File: src/rtl/pointer_scan_ctrl_if.sv
// Handshake bundle between the row/column scan controller and its datapath.
// The master drives the scan request and element acknowledge; the slave is the controller.
interface pointer_scan_ctrl_if;
    logic       start;
    logic [7:0] rows;
    logic [7:0] cols;
    logic       elem_ack;
    logic       abort;
    logic       elem_req;
    logic       cp_inc;
    logic       cp_rst;
    logic       rp_inc;
    logic       rp_rst;
    logic [7:0] row_idx;
    logic [7:0] col_idx;
    logic       busy;
    logic       done;

    modport master (
        output start, rows, cols, elem_ack, abort,
        input  elem_req, cp_inc, cp_rst, rp_inc, rp_rst, row_idx, col_idx, busy, done
    );

    modport slave (
        input  start, rows, cols, elem_ack, abort,
        output elem_req, cp_inc, cp_rst, rp_inc, rp_rst, row_idx, col_idx, busy, done
    );
endinterface

File: src/rtl/pointer_scan_ctrl.sv
// Row-major element scan sequencer driving external row/column pointer registers.
// All outputs are registered together with the state, so they line up with the state they describe.
//
//   state | meaning
//   IDLE  | waiting for start; indices hold the last scan's values
//   LOAD  | restore both pointers to base (cp_rst/rp_rst)
//   RUN   | elem_req high until the datapath acknowledges
//   STEP  | one-cycle gap carrying the pointer increment/restore strobes
//   FIN   | one-cycle done pulse
module pointer_scan_ctrl (
    input  logic                Clk,
    input  logic                RSTn,
    pointer_scan_ctrl_if.slave  scan
);

    typedef enum logic [2:0] {IDLE, LOAD, RUN, STEP, FIN} state_t;

    state_t     state;
    logic [7:0] rows_q;
    logic [7:0] cols_q;
    logic [7:0] row_idx;
    logic [7:0] col_idx;
    logic       elem_req;
    logic       cp_inc;
    logic       cp_rst;
    logic       rp_inc;
    logic       rp_rst;
    logic       busy;
    logic       done;
    logic       last_col;
    logic       last_row;

    // Only evaluated in RUN, where both latched bounds are known to be non-zero.
    assign last_col = (col_idx == cols_q - 8'd1);
    assign last_row = (row_idx == rows_q - 8'd1);

    always_ff @(posedge Clk) begin
        if (!RSTn) begin
            state    <= IDLE;
            rows_q   <= 8'd0;
            cols_q   <= 8'd0;
            row_idx  <= 8'd0;
            col_idx  <= 8'd0;
            elem_req <= 1'b0;
            cp_inc   <= 1'b0;
            cp_rst   <= 1'b0;
            rp_inc   <= 1'b0;
            rp_rst   <= 1'b0;
            busy     <= 1'b0;
            done     <= 1'b0;
        end else begin
            cp_inc <= 1'b0;
            cp_rst <= 1'b0;
            rp_inc <= 1'b0;
            rp_rst <= 1'b0;
            done   <= 1'b0;
            if (scan.abort && (state inside {LOAD, RUN, STEP})) begin
                // Abort leaves the pointer registers parked at base.
                state    <= IDLE;
                busy     <= 1'b0;
                elem_req <= 1'b0;
                cp_rst   <= 1'b1;
                rp_rst   <= 1'b1;
                row_idx  <= 8'd0;
                col_idx  <= 8'd0;
            end else begin
                case (state)
                    IDLE: begin
                        if (scan.start) begin
                            rows_q  <= scan.rows;
                            cols_q  <= scan.cols;
                            row_idx <= 8'd0;
                            col_idx <= 8'd0;
                            cp_rst  <= 1'b1;
                            rp_rst  <= 1'b1;
                            busy    <= 1'b1;
                            state   <= LOAD;
                        end
                    end
                    LOAD: begin
                        if (rows_q == 8'd0 || cols_q == 8'd0) begin
                            done  <= 1'b1;
                            state <= FIN;
                        end else begin
                            elem_req <= 1'b1;
                            state    <= RUN;
                        end
                    end
                    RUN: begin
                        if (scan.elem_ack) begin
                            elem_req <= 1'b0;
                            if (!last_col) begin
                                cp_inc  <= 1'b1;
                                col_idx <= col_idx + 8'd1;
                                state   <= STEP;
                            end else if (!last_row) begin
                                cp_rst  <= 1'b1;
                                rp_inc  <= 1'b1;
                                col_idx <= 8'd0;
                                row_idx <= row_idx + 8'd1;
                                state   <= STEP;
                            end else begin
                                done  <= 1'b1;
                                state <= FIN;
                            end
                        end
                    end
                    STEP: begin
                        elem_req <= 1'b1;
                        state    <= RUN;
                    end
                    FIN: begin
                        busy  <= 1'b0;
                        state <= IDLE;
                    end
                    default: begin
                        busy     <= 1'b0;
                        elem_req <= 1'b0;
                        state    <= IDLE;
                    end
                endcase
            end
        end
    end

    assign scan.elem_req = elem_req;
    assign scan.cp_inc   = cp_inc;
    assign scan.cp_rst   = cp_rst;
    assign scan.rp_inc   = rp_inc;
    assign scan.rp_rst   = rp_rst;
    assign scan.row_idx  = row_idx;
    assign scan.col_idx  = col_idx;
    assign scan.busy     = busy;
    assign scan.done     = done;

endmodule

File: src/flat_wrapper.sv
// flat-port wrapper written by rule: the top's interface ports become plain ports
module pointer_scan_ctrl_flat 
  (Clk, RSTn, scan_start, scan_rows, scan_cols, scan_elem_ack, scan_abort, scan_elem_req, scan_cp_inc, scan_cp_rst, scan_rp_inc, scan_rp_rst, scan_row_idx, scan_col_idx, scan_busy, scan_done);
  pointer_scan_ctrl_if scan_i ();
  input  logic Clk;
  input  logic RSTn;
  input wire logic [$bits(scan_i.start)-1:0] scan_start;
  input wire logic [$bits(scan_i.rows)-1:0] scan_rows;
  input wire logic [$bits(scan_i.cols)-1:0] scan_cols;
  input wire logic [$bits(scan_i.elem_ack)-1:0] scan_elem_ack;
  input wire logic [$bits(scan_i.abort)-1:0] scan_abort;
  output wire logic [$bits(scan_i.elem_req)-1:0] scan_elem_req;
  output wire logic [$bits(scan_i.cp_inc)-1:0] scan_cp_inc;
  output wire logic [$bits(scan_i.cp_rst)-1:0] scan_cp_rst;
  output wire logic [$bits(scan_i.rp_inc)-1:0] scan_rp_inc;
  output wire logic [$bits(scan_i.rp_rst)-1:0] scan_rp_rst;
  output wire logic [$bits(scan_i.row_idx)-1:0] scan_row_idx;
  output wire logic [$bits(scan_i.col_idx)-1:0] scan_col_idx;
  output wire logic [$bits(scan_i.busy)-1:0] scan_busy;
  output wire logic [$bits(scan_i.done)-1:0] scan_done;
  assign scan_i.start = scan_start;
  assign scan_i.rows = scan_rows;
  assign scan_i.cols = scan_cols;
  assign scan_i.elem_ack = scan_elem_ack;
  assign scan_i.abort = scan_abort;
  assign scan_elem_req = scan_i.elem_req;
  assign scan_cp_inc = scan_i.cp_inc;
  assign scan_cp_rst = scan_i.cp_rst;
  assign scan_rp_inc = scan_i.rp_inc;
  assign scan_rp_rst = scan_i.rp_rst;
  assign scan_row_idx = scan_i.row_idx;
  assign scan_col_idx = scan_i.col_idx;
  assign scan_busy = scan_i.busy;
  assign scan_done = scan_i.done;
  pointer_scan_ctrl u_core (.Clk(Clk), .RSTn(RSTn), .scan(scan_i));
endmodule
File: config.mk
export PLATFORM = ihp-sg13g2
export DESIGN_NAME = pointer_scan_ctrl_flat
export DESIGN_NICKNAME = d
export VERILOG_FILES = /design/src/rtl/pointer_scan_ctrl_if.sv /design/src/rtl/pointer_scan_ctrl.sv /design/src/flat_wrapper.sv
export SDC_FILE = /design/constraint.sdc
export NUM_CORES = 1
export LEC_CHECK = 0
export BUFFER_PORTS_ARGS = -buffer_cell sg13g2_buf_2
export CAP_MARGIN = 20
export CORE_MARGIN = 20
export CORE_UTILIZATION = 52
export DETAILED_ROUTE_END_ITERATION = 8
export HOLD_SLACK_MARGIN = 0.15
export MAX_ROUTING_LAYER = Metal4
export PLACE_DENSITY = 0.84
export SLEW_MARGIN = 20
export SYNTH_ARGS = -nofsm -noshare
export SYNTH_HDL_FRONTEND = slang
export SYNTH_SLANG_ARGS = --single-unit
export TNS_END_PERCENT = 30
File: constraint.sdc
create_clock -name Clk -period 2.8 [get_ports Clk]
set_input_delay 0.14 -clock Clk [delete_from_list [all_inputs] [get_ports Clk]]
set_output_delay 0.14 -clock Clk [all_outputs]
set_load 0.005 [all_outputs]
==> impl_metrics.yaml, run 1 <==
grt:
  overflow: 0
  grt_usage: 0.103
  use_metal4: 0.00135
  grt_pass1_wl_um: 14500
  use_metal2: 0.207
  top_usage_layer: "Metal2"
  grt_start_max_net_pins: 9
  antenna_found_initial: 0
  grt_use_metal3: 0.101
  grt_pass1_vias: 2327
logic_synthesis:
  synth.mux.area_fraction: 0.00817
  synth_top_area_frac: 0.463
  synth_ff_type: "dfrbpq_1"
  synth.distinct_cells: 32
  yosysTopAreaCell: "dfrbpq_1"
  yosysWarnings: 1
  ys_ff_latch: 42
  netlist_area_mm2: 0.00444
  synth_compound_area_frac: 0.170
  synth_top_cells_by_count: "48 x nand2_1, 42 x dfrbpq_1, 34 x o21ai_1"
  synth_most_common_cell: "nand2_1"
  yosys-top-cells-area: "dfrbpq_1 46%, nand2_1 7.8%, o21ai_1 6.9%, a21oi_1 6.3%, nor2_1 3.4%"
  synth-xor-area-share: 0.0359
  ys_seq_area_frac: 0.463
  syn-instance-count: 303
  synth_comb_area_leader: "simple AND/OR/NAND/NOR gates"
  syn_avg_cell_area_um2: 14.7
  yosys.area_share.simple: 0.284
detailed_routing:
  wl_metal3_um: 3680
  routedWlPerCell_um: 21.8
  wl_um: 9120
  via_per_inst: 5.76
  drc: 0
  wl_metal2_um: 5140
  drt_iter0_drc: 221
  wl_metal4_um: 302
  via_count: 2412
  drt_first_pass_iters: 4
  ant_nets: 0
floorplan:
  core_area_mm2: 0.00801
  ios: 44
  tap_cells: 0
  initial_utilization: 0.554
  die-width_um: 132
  rows: 23
  die_y_um: 132
  die_area_mm2: 0.0175
finish:
  diodes: 0
  fin_nets: 436
  area_growth_pct: 25.4
  drive_gt1_frac: 0.143
worst_setup_path:
  crit_type: "reg -> reg"
  cp-start-kind: "register"
  r2r-end: "u_core.scan.row_idx[7]$_SDFFE_PP0P_"
  rrSetupSlack_ns: 1.02
  r2r_cells: 8
  worst_setup_path_end_kind: "register"
  required_ns: 2.90
  critical_path.max_fanout: 6
  crit_arrival_ns: 1.89
  r2r-start: "u_core.cols_q[0]$_SDFFE_PN0P_"
clock_network:
  cts_sinks: 42
  htreeDepth: 3
  cts_tree: "done"
  clock_latency_ns: 0.23
  clk_pin_slew_ns: 0.05
  numCtsBuffers: 9
  root_buffer: "buf_4"
  max-clock-path-buffers: 2
  post_cts_resized: 0
  postCtsHoldBufs: 17
  postCtsSetupRepairBufs: 0
sta:
  layout_min_cycle_time_ns: 1.78
  worst_pin_slew_ns: 0.327
  slew_headroom: 0.869
  fmax_mhz: 561
  hold_ws_ns: 0.179
  rsz0062_at_grt: "no"
  period_share: 0.637
  final_max_slew_viol_count: 0
  tns_ns: 0
  finalSetupViolCount: 0
  hold_viol: 0
  drv_fanout: 0
  finClkSkew_ns: 0.00795
job:
  drv_cap: 0
placed_design:
  io_buffers: 43
  place_congestion: 0.609
  dp.final_hpwl_um: 6870
min_path:
  hp-class: "in -> reg"
  hold_start: "RSTn"
  hold_end: "u_core.rows_q[5]$_SDFFE_PN0P_"
  min_path_cells: 3
power_and_ir_drop:
  power_density_mw_per_mm2: 239
  power.leakage_nw: 178
  peakVddDrop_mv: 3.33
run_status:
  outcome: "completed"
## metrics by stage
step                      worst slack (ns)  area, um2  std cells  power, mW   util
after global routing                 0.875       5570        419       1.39  0.695
after detailed placement              1.07       5130        387       1.05  0.640
after global placement                1.22       5130        387       1.05  0.640
final                                 1.02       5570        419       1.33  0.695
after floorplan                       1.37       4740        344      0.998      -
after CTS                             1.04       5570        419       1.34  0.695
## flip-flops by register name, indices dropped and copies added (netlist names)
register	cells
u_core.scan.row_idx	8
u_core.cols_q	8
u_core.scan.cp_inc	1
u_core.scan.col_idx	8
u_core.scan.cp_rst	1
u_core.scan.busy	1
u_core.scan.done	1
u_core.scan.rp_inc	1
u_core.scan.elem_req	1
u_core.scan.rp_rst	1
u_core.rows_q	8
u_core.state	3
## cells in the final DEF (no fill, tap or decap), types with 5 or more instances in the layout
| cell type | instances |
|---|---|
| dfrbpq_1 | 42 |
| nor2_1 | 21 |
| nand3_1 | 6 |
| a21oi_1 | 31 |
| nand2b_1 | 7 |
| buf_1 | 7 |
| o21ai_1 | 34 |
| inv_1 | 27 |
| buf_2 | 43 |
| xnor2_1 | 6 |
| nand2_1 | 48 |
| nor3_1 | 13 |
| dlygate4sd3_1 | 17 |
| tiehi | 42 |
| a22oi_1 | 5 |
| buf_4 | 9 |
| xor2_1 | 5 |
| and2_1 | 13 |
## per-layer routing
layer | part of all wire | vias to the layer above
Metal1 | - | 1257
Metal2 | 0.56 | 1091
Metal3 | 0.40 | 64
Metal4 | 0.033 | 0
Metal5 | 0 | -
## final cells by class
cell class | instances | area (um2)
fillers | 409 | 2440
multi-input cells | 232 | 2210
flip-flops and latches | 42 | 2060
repair buffers | 67 | 719
tie cells | 42 | 305
clock buffers | 9 | 131
inverters | 21 | 114
clock inverters | 6 | 32.7
## critical path, cell delays in order, from the launching register on
cell	delay (ns)
dfrbpq_1	0.22
nor4_2	0.24
and2_1	0.18
o21ai_1	0.09
a221oi_1	0.30
nand2_2	0.18
nor3_2	0.21
nand3_1	0.14
o21ai_1	0.10
## worst max-delay path by stage
stage,from,slack [ns],to,cells after the start
after floorplan,u_core.cols_q[1]$_SDFFE_PN0P_,1.37,u_core.scan.row_idx[7]$_SDFFE_PP0P_,8
after global placement,u_core.cols_q[1]$_SDFFE_PN0P_,1.22,u_core.scan.row_idx[7]$_SDFFE_PP0P_,8
after detailed placement,u_core.cols_q[0]$_SDFFE_PN0P_,1.07,u_core.scan.row_idx[7]$_SDFFE_PP0P_,8
after CTS,u_core.cols_q[0]$_SDFFE_PN0P_,1.04,u_core.scan.row_idx[7]$_SDFFE_PP0P_,8
after global routing,u_core.cols_q[0]$_SDFFE_PN0P_,0.87,u_core.scan.row_idx[7]$_SDFFE_PP0P_,8
final,u_core.cols_q[0]$_SDFFE_PN0P_,1.02,u_core.scan.row_idx[7]$_SDFFE_PP0P_,8
## kinds of logic after synthesis
kind of cell / after synthesis
buf+inv: 28
other cells: 1
simple gates: 141
flops: 42
compound gates: 78
xor+xnor: 11
mux: 2
## power breakdown
group	total [mW]	switching [mW]	internal, mW
Clock	0.270	0.145	0.125
Sequential	0.880	0.0252	0.855
Combinational	0.182	0.103	0.0795
Total	1.33	0.273	1.06
(Power assumes the default switching activity.)
==> run 2: changes to the inputs <==
==> constraint.sdc (replaced) <==
create_clock -name Clk -period 1.8 [get_ports Clk]
set_input_delay 0.09 -clock Clk [delete_from_list [all_inputs] [get_ports Clk]]
set_output_delay 0.09 -clock Clk [all_outputs]
set_load 0.005 [all_outputs]
==> impl_metrics.yaml, run 2 (synthesis results as in run 1) <==
clock_network:
  htreeDepth: 3
  clock_latency_ns: 0.23
  numCtsBuffers: 9
  max-clock-path-buffers: 2
  post_cts_resized: 0
  root_buffer: "buf_4"
  clk_pin_slew_ns: 0.04
  cts_sinks: 42
  cts_tree: "done"
worst_setup_path:
  crit_buf_inv: 1
  slowest_stage: "dfrbpq_1"
  crit_type: "reg -> reg"
  cp-start-kind: "register"
  r2r_cells: 9
  critical_path.max_fanout: 6
  cp_top_family: "simple AND/OR/NAND/NOR gates"
  worst_setup_path_end_kind: "register"
  slowest_delay_ns: 0.25
  worst-path-stages: 9
  crit_chain: "xnor2_1 -> nand3b_1 -> a21o_1 -> a221oi_1 -> buf_2 -> nand2_2 -> nor3_2 -> nand3_1 -> o21ai_1"
  required_ns: 1.90
  crit_arrival_ns: 1.76
grt:
  use_metal4: 0
  use_metal2: 0.203
  grt_usage: 0.0999
  grt_use_metal3: 0.0972
  grt_pass1_vias: 2264
  grt_start_max_net_pins: 9
  antenna_found_initial: 0
  overflow: 0
  top_usage_layer: "Metal2"
  grt_pass1_wl_um: 14200
floorplan:
  tap_cells: 0
  die_y_um: 132
  core_area_mm2: 0.00801
  initial_utilization: 0.554
  ios: 44
  die-width_um: 132
  die_area_mm2: 0.0175
  rows: 23
sta:
  layout_min_cycle_time_ns: 1.65
  period_share: 0.917
  fmax_mhz: 606
  final_max_slew_viol_count: 0
  slew_headroom: 0.859
  drv_fanout: 0
  hold_viol: 0
  finClkSkew_ns: 0.00599
  finalSetupViolCount: 0
  tns_ns: 0
  rsz0062_at_grt: "no"
  worst_pin_slew_ns: 0.355
placed_design:
  dp.final_hpwl_um: 6790
  placedCellCount: 389
  place_congestion: 0.615
  io_buffers: 43
power_and_ir_drop:
  peakVddDrop_mv: 3.81
  power_density_mw_per_mm2: 366
  power.leakage_nw: 175
  power_mw: 2.08
detailed_routing:
  routedWlPerCell_um: 21.1
  drt_iter0_drc: 184
  via_per_inst: 5.54
  drt_first_pass_iters: 4
  ant_nets: 0
  via_count: 2370
  wl_um: 9020
  drc: 0
finish:
  final_common_cell: "nand2_1"
  area_growth_pct: 27.8
  drive_gt1_frac: 0.145
  diodes: 0
  fin_nets: 445
  final_cell_mix: "48 x nand2_1, 45 x buf_2, 42 x dfrbpq_1, 42 x tiehi, 34 x o21ai_1"
  fin_cells: 428
min_path:
  hp-class: "in -> reg"
  min_path_cells: 4
job:
  drv_cap: 0
run_status:
  outcome: "completed"
run 2: routing by layer:
metal	wire, um	vias up
Metal4	227	0
Metal1	-	1280
Metal2	5340	1043
Metal3	3450	47
Metal5	0	-
run 2: cell type report:
class | instances | area [um2]
fill | 396 | 2340
multi-input combinational | 232 | 2210
clock inverter | 6 | 32.7
sequential | 42 | 2060
clock buffer | 9 | 131
inverter | 21 | 114
tie | 42 | 305
timing repair buffer | 76 | 824
run 2: path summary, 6_finish.rpt:
check / start / endpoint / slack (ns)
max reg2reg: u_core.scan.col_idx[7]$_SDFFE_PP0P_ / u_core.scan.row_idx[7]$_SDFFE_PP0P_ / 0.15
max: u_core.scan.col_idx[7]$_SDFFE_PP0P_ / u_core.scan.row_idx[7]$_SDFFE_PP0P_ / 0.15
min: scan_abort / u_core.scan.cp_rst$_SDFF_PN0_ / 0.18
min reg2reg: u_core.scan.elem_req$_SDFFE_PP0P_ / u_core.scan.elem_req$_SDFFE_PP0P_ / 0.29
run 2: where the power goes:
group          total, mW  switching [mW]  internal (mW)
clock network      0.409           0.215          0.194
registers           1.37          0.0383           1.33
logic              0.299           0.162          0.137
run 2: timing repair:
item | 4_1_cts | 5_1_grt
hold buffers | 21 | 0
setup endpoints to repair | 0 | 15
setup buffers | 0 | 3
hold endpoints to repair | 22 | 0
run 2: worst reg2reg max path, stage by stage, from the launching register on:
cell and delay [ns]:
dfrbpq_1 0.25, xnor2_1 0.18, nand3b_1 0.14, a21o_1 0.14, a221oi_1 0.15, buf_2 0.13, nand2_2 0.10, nor3_2 0.20
nand3_1 0.14, o21ai_1 0.09
run 2: metrics by stage:
stage                util  hold slack, ns  instance area, um2  setup WS [ns]
finish              0.708           0.183                5680          0.150
global route        0.708           0.189                5680         0.0196
CTS                 0.705           0.174                5650         0.0804
detailed placement  0.642           0.265                5140          0.117
global placement    0.642           0.261                5140          0.222
floorplan               -           0.196                4740          0.366
